### src/rtl/lut_log_offset_prog_if.sv
`default_nettype none
// ============================================================================
// Module   : lut_log_offset_prog_if
// Brief    : Config-stream and lookup handshake bundle for lut_log_offset_prog.
// Revision : 1.0
// ============================================================================
interface lut_log_offset_prog_if #(
   parameter int IDX_W  = 4,
   parameter int DATA_W = 24,
   parameter int NUM_CH = 2
);
   logic                       cfg_start;
   logic                       cfg_valid;
   logic [DATA_W-1:0]          cfg_data;
   logic                       cfg_busy;
   logic                       tbl_ready;
   logic                       in_valid;
   logic                       in_ready;
   logic [NUM_CH*IDX_W-1:0]    in_idx;
   logic                       out_valid;
   logic                       out_ready;
   logic [NUM_CH*DATA_W-1:0]   out_data;

   modport master (
      output cfg_start, cfg_valid, cfg_data, in_valid, in_idx, out_ready,
      input  cfg_busy, tbl_ready, in_ready, out_valid, out_data
   );

   modport slave (
      input  cfg_start, cfg_valid, cfg_data, in_valid, in_idx, out_ready,
      output cfg_busy, tbl_ready, in_ready, out_valid, out_data
   );
endinterface
`default_nettype wire

### src/rtl/lut_log_offset_prog.sv
`default_nettype none
// ============================================================================
// Module   : lut_log_offset_prog
// Brief    : Runtime-programmable, multi-lane, clamped log-offset lookup table.
// Revision : 1.0
// ============================================================================
module lut_log_offset_prog #(
   parameter int IDX_W     = 4,
   parameter int DATA_W    = 24,
   parameter int NUM_CH    = 2,
   parameter int CLAMP_IDX = 14
) (
   input  wire logic             clock,
   input  wire logic             rst_n,
   lut_log_offset_prog_if.slave  bus
);
   localparam int               DEPTH   = 2**IDX_W;
   localparam logic [IDX_W-1:0] c_LAST  = IDX_W'(DEPTH-1);
   localparam logic [IDX_W-1:0] c_CLAMP = IDX_W'(CLAMP_IDX);
   localparam logic [IDX_W-1:0] c_ONE   = IDX_W'(1);

   typedef enum logic [1:0] {
      S_IDLE   = 2'd0,
      S_LOAD   = 2'd1,
      S_ACTIVE = 2'd2
   } state_t;

   state_t                     r_state;
   logic [IDX_W-1:0]           r_ptr;
   logic [DATA_W-1:0]          r_tbl [DEPTH];
   logic                       r_cfg_busy;
   logic                       r_tbl_ready;
   logic                       r_out_valid;
   logic [NUM_CH*DATA_W-1:0]   r_out_data;

   logic                       w_in_ready;
   logic                       w_accept;
   logic [NUM_CH*DATA_W-1:0]   w_lookup;

   assign w_in_ready = (r_state == S_ACTIVE) && (!r_out_valid || bus.out_ready);
   assign w_accept   = bus.in_valid && w_in_ready;

   assign bus.in_ready  = w_in_ready;
   assign bus.cfg_busy  = r_cfg_busy;
   assign bus.tbl_ready = r_tbl_ready;
   assign bus.out_valid = r_out_valid;
   assign bus.out_data  = r_out_data;

   // Each lane saturates its own index before reading the shared table.
   for (genvar k = 0; k < NUM_CH; k++) begin : g_lane
      logic [IDX_W-1:0] w_idx_raw;
      logic [IDX_W-1:0] w_idx;
      assign w_idx_raw = bus.in_idx[k*IDX_W +: IDX_W];
      assign w_idx     = (w_idx_raw > c_CLAMP) ? c_CLAMP : w_idx_raw;
      assign w_lookup[k*DATA_W +: DATA_W] = r_tbl[w_idx];
   end

   always_ff @(posedge clock or negedge rst_n) begin
      if (!rst_n) begin
         r_state     <= S_IDLE;
         r_ptr       <= '0;
         r_cfg_busy  <= 1'b0;
         r_tbl_ready <= 1'b0;
         for (int i = 0; i < DEPTH; i++) begin
            r_tbl[i] <= '0;
         end
      end else begin
         case (r_state)
            S_IDLE: begin
               if (bus.cfg_start) begin
                  r_state    <= S_LOAD;
                  r_ptr      <= '0;
                  r_cfg_busy <= 1'b1;
               end
            end
            S_LOAD: begin
               // A restart wins over any beat presented alongside it.
               if (bus.cfg_start) begin
                  r_ptr <= '0;
               end else if (bus.cfg_valid) begin
                  r_tbl[r_ptr] <= bus.cfg_data;
                  r_ptr        <= r_ptr + c_ONE;
                  if (r_ptr == c_LAST) begin
                     r_state     <= S_ACTIVE;
                     r_cfg_busy  <= 1'b0;
                     r_tbl_ready <= 1'b1;
                  end
               end
            end
            S_ACTIVE: begin
               if (bus.cfg_start) begin
                  r_state     <= S_LOAD;
                  r_ptr       <= '0;
                  r_cfg_busy  <= 1'b1;
                  r_tbl_ready <= 1'b0;
               end
            end
            default: begin
               r_state     <= S_IDLE;
               r_cfg_busy  <= 1'b0;
               r_tbl_ready <= 1'b0;
            end
         endcase
      end
   end

   // Result register: data is only replaced on accept, never cleared on drain.
   always_ff @(posedge clock or negedge rst_n) begin
      if (!rst_n) begin
         r_out_valid <= 1'b0;
         r_out_data  <= '0;
      end else if (w_accept) begin
         r_out_valid <= 1'b1;
         r_out_data  <= w_lookup;
      end else if (bus.out_ready) begin
         r_out_valid <= 1'b0;
      end
   end
endmodule
`default_nettype wire

### src/flat_wrapper.sv
// flat-port wrapper written by rule: the top's interface ports become plain ports
module lut_log_offset_prog_flat 
#(
   parameter int IDX_W     = 4,
   parameter int DATA_W    = 24,
   parameter int NUM_CH    = 2,
   parameter int CLAMP_IDX = 14
)
  (clock, rst_n, bus_cfg_start, bus_cfg_valid, bus_cfg_data, bus_in_valid, bus_in_idx, bus_out_ready, bus_cfg_busy, bus_tbl_ready, bus_in_ready, bus_out_valid, bus_out_data);
  lut_log_offset_prog_if #(.IDX_W(IDX_W), .DATA_W(DATA_W), .NUM_CH(NUM_CH)) bus_i ();
  input  wire logic clock;
  input  wire logic rst_n;
  input wire logic [$bits(bus_i.cfg_start)-1:0] bus_cfg_start;
  input wire logic [$bits(bus_i.cfg_valid)-1:0] bus_cfg_valid;
  input wire logic [$bits(bus_i.cfg_data)-1:0] bus_cfg_data;
  input wire logic [$bits(bus_i.in_valid)-1:0] bus_in_valid;
  input wire logic [$bits(bus_i.in_idx)-1:0] bus_in_idx;
  input wire logic [$bits(bus_i.out_ready)-1:0] bus_out_ready;
  output wire logic [$bits(bus_i.cfg_busy)-1:0] bus_cfg_busy;
  output wire logic [$bits(bus_i.tbl_ready)-1:0] bus_tbl_ready;
  output wire logic [$bits(bus_i.in_ready)-1:0] bus_in_ready;
  output wire logic [$bits(bus_i.out_valid)-1:0] bus_out_valid;
  output wire logic [$bits(bus_i.out_data)-1:0] bus_out_data;
  assign bus_i.cfg_start = bus_cfg_start;
  assign bus_i.cfg_valid = bus_cfg_valid;
  assign bus_i.cfg_data = bus_cfg_data;
  assign bus_i.in_valid = bus_in_valid;
  assign bus_i.in_idx = bus_in_idx;
  assign bus_i.out_ready = bus_out_ready;
  assign bus_cfg_busy = bus_i.cfg_busy;
  assign bus_tbl_ready = bus_i.tbl_ready;
  assign bus_in_ready = bus_i.in_ready;
  assign bus_out_valid = bus_i.out_valid;
  assign bus_out_data = bus_i.out_data;
  lut_log_offset_prog #(.IDX_W(IDX_W), .DATA_W(DATA_W), .NUM_CH(NUM_CH), .CLAMP_IDX(CLAMP_IDX)) u_core (.clock(clock), .rst_n(rst_n), .bus(bus_i));
endmodule
### config.mk
export PLATFORM = asap7
export DESIGN_NAME = lut_log_offset_prog_flat
export DESIGN_NICKNAME = d
export VERILOG_FILES = /design/src/rtl/lut_log_offset_prog_if.sv /design/src/rtl/lut_log_offset_prog.sv /design/src/flat_wrapper.sv
export SDC_FILE = /design/constraint.sdc
export NUM_CORES = 1
export LEC_CHECK = 0
export BUFFER_PORTS_ARGS = -buffer_cell BUFx2_ASAP7_75t_R
export CAP_MARGIN = 20
export CORE_AREA = 0.5 0.5 40.1 40.3
export CORNER = BC
export CTS_CLUSTER_DIAMETER = 15
export CTS_CLUSTER_SIZE = 8
export DETAILED_ROUTE_END_ITERATION = 10
export DIE_AREA = 0 0 40.6 40.8
export GPL_ROUTABILITY_DRIVEN = 0
export PLACE_DENSITY = 0.4
export SETUP_SLACK_MARGIN = 20.0
export SLEW_MARGIN = 10
export SYNTH_ARGS = -nofsm -noshare
export SYNTH_HDL_FRONTEND = slang
export SYNTH_SLANG_ARGS = --single-unit
### constraint.sdc
# times in ps, capacitances in fF
create_clock -name clock -period 290 [get_ports clock]
set_clock_uncertainty 20 [all_clocks]
set_input_delay 58 -clock clock [delete_from_list [all_inputs] [get_ports clock]]
set_output_delay 58 -clock clock [all_outputs]
set_load 3 [all_outputs]
---- Yosys cells after proc, flatten, opt, wreduce, memory -nomap -nowiden ----
Index checks and enable logic that the tools add are counted.
W data, S select, Z words.
storage, ports and cells
  bits of input ports ..................... 38
  word-level logic and storage cells ...... 88
  flip-flop bits (word level) ............. 441
  output and inout port bits .............. 52
cells by class
  bitwise gates (word level) .............. 5
  equality and inequality tests ........... 9
  add/sub/neg operators ................... 1
  order comparisons ....................... 6
  reductions and logical operators ........ 13
  mux-type cells .......................... 32
operator list
  kind                   count
  $bwmux W384            1
  $bmux W24 S4           2
  $mux W24               5
  $demux W24 S4          1
  $mux W4                5
  $ge A5 B5 Y1 const B   3
  $not A4 Y5             3
  $mux W1                10
  $gt A4 B4 Y1 const B   2
  $mux W2                4
  $pmux W4 S2            1
  $ne A2 B2 Y1 const B   3
  $reduce_and A3 Y1      2
  $lt A5 B1 Y1 const B   1
  $reduce_and A5 Y1      1
  $add A4 B1 Y4 const B  1
  $eq A4 B4 Y1 const B   1
  $ne A2 B1 Y1 const B   2
  $pmux W2 S2            1
  $reduce_and A4 Y1      1
  $reduce_bool A2 Y1     2
  $logic_and A1 B1 Y1    3
  $ne A3 B3 Y1 const B   1
  $pmux W1 S3            1
  8 further kinds        9

---- Longest topological paths before layout ----
Gate-level depths: netlist of the first run.
  depth in word-level cells ............... 6
  mapped depth ............................ 8
  mapped depth without buffers ............ 5

---- Worst setup path after synthesis of the first run ----
No wires, ideal clock.
  path type ............................... input-to-reg
  start ................................... input port bus_in_idx[0]
  end ..................................... register u_core.r_out_data[15], in the netlist u_core.bus.out_data[15]
  stages on the path ...................... 8
  data arrival time ....................... 185.8 ps
  buffers on the path ..................... 3
  slack ................................... 69.6 ps
  cells stage by stage .................... BUFx6f -> INVx2 -> BUFx4f -> BUFx2 -> OA211x2 -> AOI211x1 -> OA33x2 -> OA21x2
on the way
  cells in the longest elaborated chain, start to end .. 6
RTL lines
  element                                         RTL line                    text
  from (decl)                                     flat_wrapper.sv:17          input wire logic [$bits(bus_i.in_idx)-1:0] bus_in_idx;
  $gt A4 B4 Y1                                    lut_log_offset_prog.sv:54   assign w_idx = (w_idx_raw > c_CLAMP) ? c_CLAMP : w_idx_raw;
  $mux W4 *                                       lut_log_offset_prog.sv:54
  $not A4 Y5 (implied by the code) *              lut_log_offset_prog.sv:55   assign w_lookup[k*DATA_W +: DATA_W] = r_tbl[w_idx];
  $bmux W24 S4 *                                  lut_log_offset_prog.sv:55
  $mux W24 (implied by the code) * (2 in series)  lut_log_offset_prog.sv:55
  to (signal assigned)                            lut_log_offset_prog.sv:114  r_out_data <= w_lookup;
  to (decl)                                       lut_log_offset_prog.sv:34   logic [NUM_CH*DATA_W-1:0] r_out_data;
Every way passes the cells marked *; elsewhere a longest branch is shown, timed or not. The select of a mux whose other input is x is not followed.
A chain may end at the register's enable or synchronous reset.

---- Worst setup path in the final report of the first run ----
  start ................................... register u_core.r_state[1]
  end ..................................... output port bus_in_ready
on the way
  cells in the longest elaborated chain, start to end .. 2
RTL lines
  element                 RTL line                   text
  from (decl)             lut_log_offset_prog.sv:28  state_t r_state;
  from (signal assigned)  lut_log_offset_prog.sv:60  r_state <= S_IDLE;
  from (signal assigned)  lut_log_offset_prog.sv:71  r_state <= S_LOAD;
  from (signal assigned)  lut_log_offset_prog.sv:84  r_state <= S_ACTIVE;
  $eq A2 B2 Y1            lut_log_offset_prog.sv:40  assign w_in_ready = (r_state == S_ACTIVE) && (!r_out_valid || bus.out_ready);
  $logic_and A1 B1 Y1     lut_log_offset_prog.sv:40
  to (decl)               flat_wrapper.sv:21         output wire logic [$bits(bus_i.in_ready)-1:0] bus_in_ready;
Every way passes these cells.

==> flow_metrics.py, run 1 <==
metrics = {
    "placed_design": {
        "dpl.cell_count": 3483,
        "portBuffers": 89,
        "dpl.hpwl_mm": 8.80,
        "pre_cts_ws_ps": 20.3,
    },
    "synth": {
        "ys_ff_latch": 440,
        "synth.distinct_cells": 33,
        "yosys_warnings": 1,
        "syn_area_um2": 389,
        "synth.avg_cell_area_um2": 0.144,
        "yosysSeqAreaShare_pct": 42.8,
        "syn_inst": 2709,
    },
    "drt": {
        "wl_m2_mm": 5.93,
        "ant_nets": 0,
        "finalWirelength_mm": 14.1,
        "dr_wl_m4_um": 882,
        "firstDrtPassIters": 4,
        "vias": 30200,
        "routedWlPerCell_um": 3.87,
        "wl_m3_mm": 6.98,
        "post-route-drc-count": 0,
        "vias_per_cell": 8.30,
        "drt-initial-drc-count": 838,
    },
    "min_path": {
        "min_path_type": "input pin to flip-flop",
    },
    "timing": {
        "slew_headroom_pct": 47.4,
        "rsz0062_at_grt": "true",
        "finalSetupTns_ps": 0,
        "post-route-min-period_ps": 288,
        "period_share_pct": 99.5,
        "max_freq_mhz": 3470,
        "worst_pin_slew_ps": 168,
        "hold-worst-slack_ps": 7.12,
        "setup_ws_ps": 1.58,
        "hold_violations": 0,
        "setup_viol": 0,
        "drv_slew": 0,
    },
    "clock_tree": {
        "htree_levels": 2,
        "cts.sinks": 440,
        "cts_tree": "done",
        "cts_root_buf": "BUFx8",
        "clk_pin_slew_ps": 9,
        "clock_latency_ps": 85,
        "cts_inserted_buffers": 60,
        "cts_buffer_depth": 3,
    },
    "global_routing": {
        "busiest_layer": "M2",
        "grt_util_all_layers_pct": 9.93,
        "grtUsagem2_pct": 24.3,
        "grt_pass1_vias": 25100,
        "grtUsagem4_pct": 1.66,
        "use_m3_pct": 20.6,
        "grt-ovfl-total": 0,
        "grt_pass1_wl_mm": 19.1,
        "grt_max_degree": 92,
    },
    "floorplanning": {
        "die_x_um": 40.6,
        "start_util_pct": 24.8,
        "dieArea_um2": 1660,
        "io_pins": 90,
        "fp.dieH_um": 40.8,
        "core_area_um2": 1570,
        "std_cell_rows": 147,
    },
    "cells_and_area": {
        "regArea_um2": 167,
        "num_antenna_cells": 0,
        "multiInputGateArea_um2": 194,
        "utilization_pct": 28.4,
        "final_cell_mix": "DFFASRHQNx1, TIEHIx1, AO21x1",
        "layout.nets": 3303,
        "synthToLayoutAreaGrowth_pct": 14.4,
        "drive_above_1_share_pct": 33.3,
        "final_cells": 3634,
        "fill_cells": 7205,
    },
    "worst_setup_path": {
        "crit_top_cell": "BUFx6f",
        "worst-path-buf-inv": 4,
        "path_cells": "BUFx3 -> INVx2 -> OA211x2 -> BUFx6f -> BUFx6f",
        "cp.required_ps": 212,
        "cp-end-kind": "output pin",
        "critical-path-top-delay-family": "buffers and inverters",
        "arrival_ps": 210,
        "path_max_fanout": 2,
        "max_stage_delay_ps": 42,
        "worstSetupPathType": "flip-flop to output pin",
        "cp-start-kind": "flip-flop",
        "cp_slowest_cell": "DFFASRHQNx1",
    },
    "flow_run": {
        "maxCapViolations": 0,
    },
    "power": {
        "peakVddDrop_v": 0.00748,
        "leakage_nw": 249,
        "p_per_area_nw_per_um2": 18500,
    },
    "outcome": {
        "status": "completed",
    },
}
-- kinds of logic (layout without fill, tap and decap cells) --
group,count (synthesis),count (layout),synth area share [%]
compound gates,1014,1014,29.2
buf+inv,364,482,7.47
flops,440,440,42.8
other cells,1,440,0.0112
simple gates,890,890,20.5
-- where the power goes --
part	internal (mW)	switching [mW]	leakage (nW)	total, mW
registers	2.73	0.489	54.9	3.21
logic	1.20	0.888	175	2.09
clock network	1.87	1.06	19.3	2.93
total	5.79	2.44	249	8.23
-- sequential cells by signal, indices dropped and copies added (netlist names) --
register / count
u_core.bus.out_data: 48
u_core.r_ptr: 4
u_core.r_tbl: 384
u_core.r_state: 2
u_core.bus.out_valid: 1
u_core.bus.tbl_ready: 1
-- layer usage --
layer / part of all wire [%] / vias to the layer above
M1: - / 10100
M2: 42 / 18400
M3: 50 / 1479
M4: 6.3 / 188
M5: 2.0 / 0
M6: 0 / 0
M7: 0 / -
-- tightest hold or removal path, cell delays in order --
cell	delay, ps
BUFx2	10
BUFx2	12
BUFx2	18
OA21x2	19
-- cells in the mapped netlist, drive strengths merged --
library cell  number  area, um^2
AND2             308        27.4
AO32              49        5.72
OA211             49        5.72
AOI211            72        12.6
NOR2             321        28.2
OR2               80        7.00
BUF              276        25.2
INV               88        3.88
AND5               4        1.17
OAI21             50        5.83
OR3               12        1.05
DFFASRHQN        440         167
AND3              55        5.18
AO221            120        17.5
OA33              24        3.50
OA21             146        14.9
AO21             480        42.9
AND4               2       0.219
AOI221            24        4.90
TIEHI              1      0.0437
NAND2            108        9.68
-- worst paths after layout --
path	from	to	slack (ps)	cells after the start
worst max-delay path	u_core.r_state[1]	bus_in_ready	2	5
worst min-delay path	bus_cfg_data[19]	u_core.r_tbl[235]	7	4
worst max register to register	u_core.r_state[1]	u_core.bus.out_data[34]	27	8
worst min register to register	u_core.bus.tbl_ready	u_core.bus.tbl_ready	28	2
max in group asynchronous	rst_n	u_core.r_tbl[364]	165	4
min in group asynchronous	rst_n	u_core.r_tbl[298]	10	4
-- through the flow --
stage / power [mW] / area [um^2]
floorplan: 4.95 / 408
detailed placement: 5.29 / 419
global placement: 5.30 / 419
global route: 8.48 / 445
finish: 8.23 / 445
CTS: 8.26 / 445
-- final cells by class --
cell class | count | area share [%]
clock inverters | 2 | 0.0655
tie cells | 440 | 4.32
flip-flops and latches | 440 | 37.5
repair buffers | 331 | 7.13
well taps | 368 | 2.41
inverters | 88 | 0.891
clock buffers | 61 | 4.23
multi-input cells | 1904 | 43.5
-- repair_timing --
action,in CTS,in global routing
setup endpoints to repair,2,17
hold buffers,81,1
endpoints found under the hold margin,450,1
gates resized for setup,8,4
setup buffers,5,1
pin swaps,1,1
No activity file was read; power rests on OpenSTA's default activity.
==> inputs of run 2 (changes only) <==
==> constraint.sdc (replaced) <==
# times in ps, capacitances in fF
create_clock -name clock -period 290 [get_ports clock]
set_clock_uncertainty 20 [all_clocks]
set_input_delay 87 -clock clock [delete_from_list [all_inputs] [get_ports clock]]
set_output_delay 87 -clock clock [all_outputs]
set_load 3 [all_outputs]
==> flow_metrics.py, run 2 (same netlist as run 1, synthesis figures left out) <==
metrics = {
    "cells_and_area": {
        "drive_above_1_share_pct": 34.1,
        "regMostFlops": "u_core.r_tbl",
        "synthToLayoutAreaGrowth_pct": 16.0,
        "final_cell_mix": "DFFASRHQNx1, TIEHIx1, AO21x1",
        "layout.nets": 3306,
        "final_cells": 3637,
        "num_antenna_cells": 0,
        "largest_register_ffs": 384,
    },
    "floorplanning": {
        "std_cell_rows": 147,
        "fp.dieH_um": 40.8,
        "die_x_um": 40.6,
        "start_util_pct": 24.8,
        "dieArea_um2": 1660,
        "io_pins": 90,
        "core_area_um2": 1570,
    },
    "placed_design": {
        "pre_cts_ws_ps": -3.59,
        "dpl.cell_count": 3545,
        "dpl.hpwl_mm": 9.39,
        "portBuffers": 89,
    },
    "timing": {
        "drv_slew": 0,
        "hold_violations": 0,
        "rsz0062_at_grt": "true",
        "slew_headroom_pct": 56.1,
        "finalSetupTns_ps": -9.32,
        "max_freq_mhz": 3340,
        "setup_ws_ps": -9.32,
        "worst_pin_slew_ps": 140,
        "period_share_pct": 103,
        "hold-worst-slack_ps": 12.1,
        "post-route-min-period_ps": 299,
        "setup_viol": 1,
    },
    "drt": {
        "finalWirelength_mm": 14.0,
        "firstDrtPassIters": 5,
        "post-route-drc-count": 0,
        "dr_wl_m4_um": 769,
        "drt-initial-drc-count": 857,
        "wl_m2_mm": 6.03,
        "vias_per_cell": 8.24,
        "routedWlPerCell_um": 3.85,
        "ant_nets": 0,
        "wl_m3_mm": 6.92,
        "vias": 30000,
    },
    "global_routing": {
        "grt_pass1_vias": 25000,
        "grt_pass1_wl_mm": 19.0,
        "grt_max_degree": 49,
        "grt_util_all_layers_pct": 9.81,
        "grt-ovfl-total": 0,
    },
    "clock_tree": {
        "clk_pin_slew_ps": 9,
        "cts_root_buf": "BUFx8",
        "cts_tree": "done",
        "cts_inserted_buffers": 60,
        "cts_buffer_depth": 3,
        "cts.sinks": 440,
        "clock_latency_ps": 84,
        "htree_levels": 2,
    },
    "worst_setup_path": {
        "arrival_ps": 192,
        "path_max_fanout": 2,
        "worstSetupPathType": "flip-flop to output pin",
        "cp.required_ps": 183,
        "cp-end-kind": "output pin",
        "cp-start-kind": "flip-flop",
    },
    "outcome": {
        "failed_checks": "negative setup slack",
        "status": "finished with violations",
    },
    "min_path": {
        "min_path_type": "input pin to flip-flop",
    },
    "power": {
        "p_per_area_nw_per_um2": 18300,
        "power.total_mw": 8.25,
        "leakage_nw": 262,
        "peakVddDrop_v": 0.00771,
    },
    "flow_run": {
        "maxCapViolations": 0,
    },
}
[run 2: where the power goes]
group / internal [mW] / total (mW) / switching [mW]
logic: 1.21 / 2.10 / 0.882
clock network: 1.87 / 2.93 / 1.06
registers: 2.73 / 3.22 / 0.496
total: 5.81 / 8.25 / 2.44
[run 2: timing repair]
action,in CTS,in global routing
setup buffers,8,13
endpoints found under the hold margin,23,0
setup endpoints to repair,33,183
gates cloned,0,4
pin swaps,2,12
hold buffers,4,0
resized for setup,75,34
[run 2: layout make-up]
| type | instances | area, um^2 |
|---|---|---|
| multi-input combinational | 1905 | 194 |
| timing repair buffer | 333 | 37.0 |
| fill | 7231 | 1120 |
| clock buffer | 61 | 18.8 |
| sequential | 440 | 167 |
| tap | 368 | 10.7 |
| clock inverter | 2 | 0.292 |
| tie | 440 | 19.2 |
| inverter | 88 | 4.26 |
[run 2: final timing paths]
check / cells past startpoint / end / slack (ps) / start
worst max-delay path: 3 / bus_in_ready / -9 / u_core.r_state[1]
worst min-delay path: 3 / u_core.r_state[1] / 12 / bus_cfg_start
worst max register to register: 9 / u_core.r_tbl[252] / 12 / u_core.r_state[0]
worst min register to register: 2 / u_core.bus.tbl_ready / 28 / u_core.bus.tbl_ready
max in group asynchronous: 4 / u_core.r_tbl[312] / 163 / rst_n
min in group asynchronous: 3 / u_core.r_tbl[178] / 16 / rst_n
[run 2: through the flow]
stage	util, %	cell area, um^2
2_1_floorplan	-	408
3_3_place_gp	27.2	426
3_5_place_dp	27.2	426
4_1_cts	28.6	448
5_1_grt	28.8	451
6_report	28.8	451
[run 2: worst max-delay path, stage by stage, from the launching register on]
cell and delay, ps:
DFFASRHQNx1 42, INVx1 9, OA211x2 34, BUFx6f 19
[run 2: routing by layer]
metal / track usage [%] / vias up / part of all wire (%)
M7: 0 / - / 0
M6: 0 / 0 / 0
M5: 1.46 / 0 / 2.0
M4: 1.29 / 168 / 5.5
M3: 20.4 / 1430 / 49
M2: 24.4 / 18300 / 43
M1: - / 10100 / -
==> inputs of run 3 (changes only) <==
Settings changed: RECOVER_POWER set to 25.
==> flow_metrics.py, run 3 (same netlist as run 1, synthesis figures left out) <==
metrics = {
    "worst_setup_path": {
        "max_stage_delay_ps": 42,
        "worstSetupPathType": "flip-flop to output pin",
        "worst-path-buf-inv": 2,
        "cp-end-kind": "output pin",
        "path_max_fanout": 2,
        "timing.rr.start": "u_core.r_state[0]",
        "reg2reg_depth": 9,
        "endpoint": "bus_in_ready",
        "critical-path-top-delay-family": "flip-flops",
        "arrival_ps": 192,
        "r2r_setup_slack_ps": 13,
        "startpoint": "u_core.r_state[1]",
        "cp-start-kind": "flip-flop",
        "cp_slowest_cell": "DFFASRHQNx1",
        "path_cells": "INVx1 -> OA211x2 -> BUFx6f",
        "cp.required_ps": 183,
        "cp.depth": 3,
        "timing.rr.end": "u_core.r_tbl[252]",
    },
    "floorplanning": {
        "io_pins": 90,
        "core_area_um2": 1570,
        "std_cell_rows": 147,
        "dieArea_um2": 1660,
        "fp.dieH_um": 40.8,
        "start_util_pct": 24.8,
        "die_x_um": 40.6,
    },
    "timing": {
        "max_freq_mhz": 3340,
        "drv_slew": 0,
        "period_share_pct": 103,
        "hold-worst-slack_ps": 11.9,
        "worst_pin_slew_ps": 177,
        "hold_violations": 0,
        "slew_headroom_pct": 44.8,
        "setup_ws_ps": -9.19,
        "setup_viol": 1,
        "rsz0062_at_grt": "true",
        "post-route-min-period_ps": 299,
    },
    "cells_and_area": {
        "final_cell_area_um2": 451,
        "drive_above_1_share_pct": 34.1,
        "final_cell_mix": "DFFASRHQNx1, TIEHIx1, AO21x1",
        "num_antenna_cells": 0,
        "regMostFlops": "u_core.r_tbl",
        "final_cells": 3637,
        "synthToLayoutAreaGrowth_pct": 15.8,
        "largest_register_ffs": 384,
        "layout.nets": 3306,
    },
    "clock_tree": {
        "cts.sinks": 440,
        "cts_buffer_depth": 3,
        "cts_root_buf": "BUFx8",
        "clk_pin_slew_ps": 9,
        "cts_tree": "done",
        "cts_inserted_buffers": 60,
        "clock_latency_ps": 84,
        "htree_levels": 2,
    },
    "global_routing": {
        "grt_pass1_wl_mm": 19.0,
        "grt_util_all_layers_pct": 9.81,
        "grt_max_degree": 49,
        "grt-ovfl-total": 0,
        "grt_pass1_vias": 25000,
    },
    "drt": {
        "dr_wl_m4_um": 756,
        "vias": 30000,
        "finalWirelength_mm": 14.0,
        "wl_m3_mm": 6.95,
        "ant_nets": 0,
        "post-route-drc-count": 0,
        "routedWlPerCell_um": 3.85,
        "drt-initial-drc-count": 888,
        "firstDrtPassIters": 4,
        "vias_per_cell": 8.24,
        "wl_m2_mm": 6.03,
    },
    "placed_design": {
        "dpl.hpwl_mm": 9.39,
        "portBuffers": 89,
        "placed_cell_area_um2": 426,
        "dpl.cell_count": 3545,
    },
    "power": {
        "p_per_area_nw_per_um2": 18300,
        "peakVddDrop_v": 0.00770,
        "leakage_nw": 262,
    },
    "min_path": {
        "min_path_type": "input pin to flip-flop",
    },
    "outcome": {
        "status": "finished with violations",
        "failed_checks": "negative setup slack",
    },
    "flow_run": {
        "maxCapViolations": 0,
    },
}
## run 3: cell types whose count changed in the layout (fill, tap and decap cells not counted)
cell    before  now
BUFx2       59   74
BUFx8        6    5
BUFx3      138  130
BUFx6f     119  113
## run 3: worst min path at each step
stage | startpoint | end | slack [ps] | depth (start not counted)
after floorplan | u_core.bus.out_valid | u_core.bus.out_valid | 19 | 1
after global placement | u_core.bus.out_valid | u_core.bus.out_valid | 20 | 1
final | bus_cfg_start | u_core.r_state[1] | 12 | 3
after global routing | bus_cfg_start | u_core.r_state[1] | 7 | 3
after detailed placement | u_core.bus.out_valid | u_core.bus.out_valid | 21 | 1
after CTS | bus_cfg_start | u_core.r_state[1] | 1 | 3
## run 3: per-stage QoR
stage                     utilization, %  total power [mW]  worst slack (ps)  setup TNS (ps)
after floorplan                        -              4.95              31.3               0
after global placement              27.2              5.32             -6.92           -21.0
after detailed placement            27.2              5.32             -3.59           -7.99
after CTS                           28.6              8.26             -17.2           -17.2
after global routing                28.7              8.51             -19.9           -20.9
final                               28.7              8.25             -9.19           -9.19
## run 3: repair_timing
item                                    in CTS  in global routing
hold endpoints to repair                    23                  0
gates resized for setup                     75                 34
pin swaps                                    2                 12
cloned                                       0                  4
hold buffers                                 4                  0
endpoints found under the setup margin      33                183
setup buffers                                8                 13
## run 3: final cells by class
type / instances / area [um^2]
fill: 7242 / 1120
tie: 440 / 19.2
sequential: 440 / 167
timing repair buffer: 333 / 36.4
clock buffer: 61 / 18.8
inverter: 88 / 4.26
clock inverter: 2 / 0.292
multi-input combinational: 1905 / 194
tap: 368 / 10.7
## run 3: worst reg2reg max path, stage delays in order (launching register included)
cell and delay (ps):
DFFASRHQNx1 42, BUFx3 17, BUFx6f 13, BUFx12f 14, NOR2x2 14, AND5x2 37
NAND2x2 26, BUFx12f 28, NAND2x2 30, OA21x2 17
## run 3: metal layers
metal / track usage [%] / share of wire [%] / up-vias
M7: 0 / 0 / -
M6: 0 / 0 / 0
M5: 1.46 / 2.0 / 0
M4: 1.29 / 5.4 / 180
M3: 20.4 / 50 / 1345
M2: 24.4 / 43 / 18300
M1: - / - / 10100
## run 3: power breakdown
group	leakage [nW]	switching, mW	internal (mW)	total [mW]
registers	54.9	0.497	2.73	3.22
logic	187	0.881	1.21	2.09
clock network	19.3	1.06	1.87	2.93
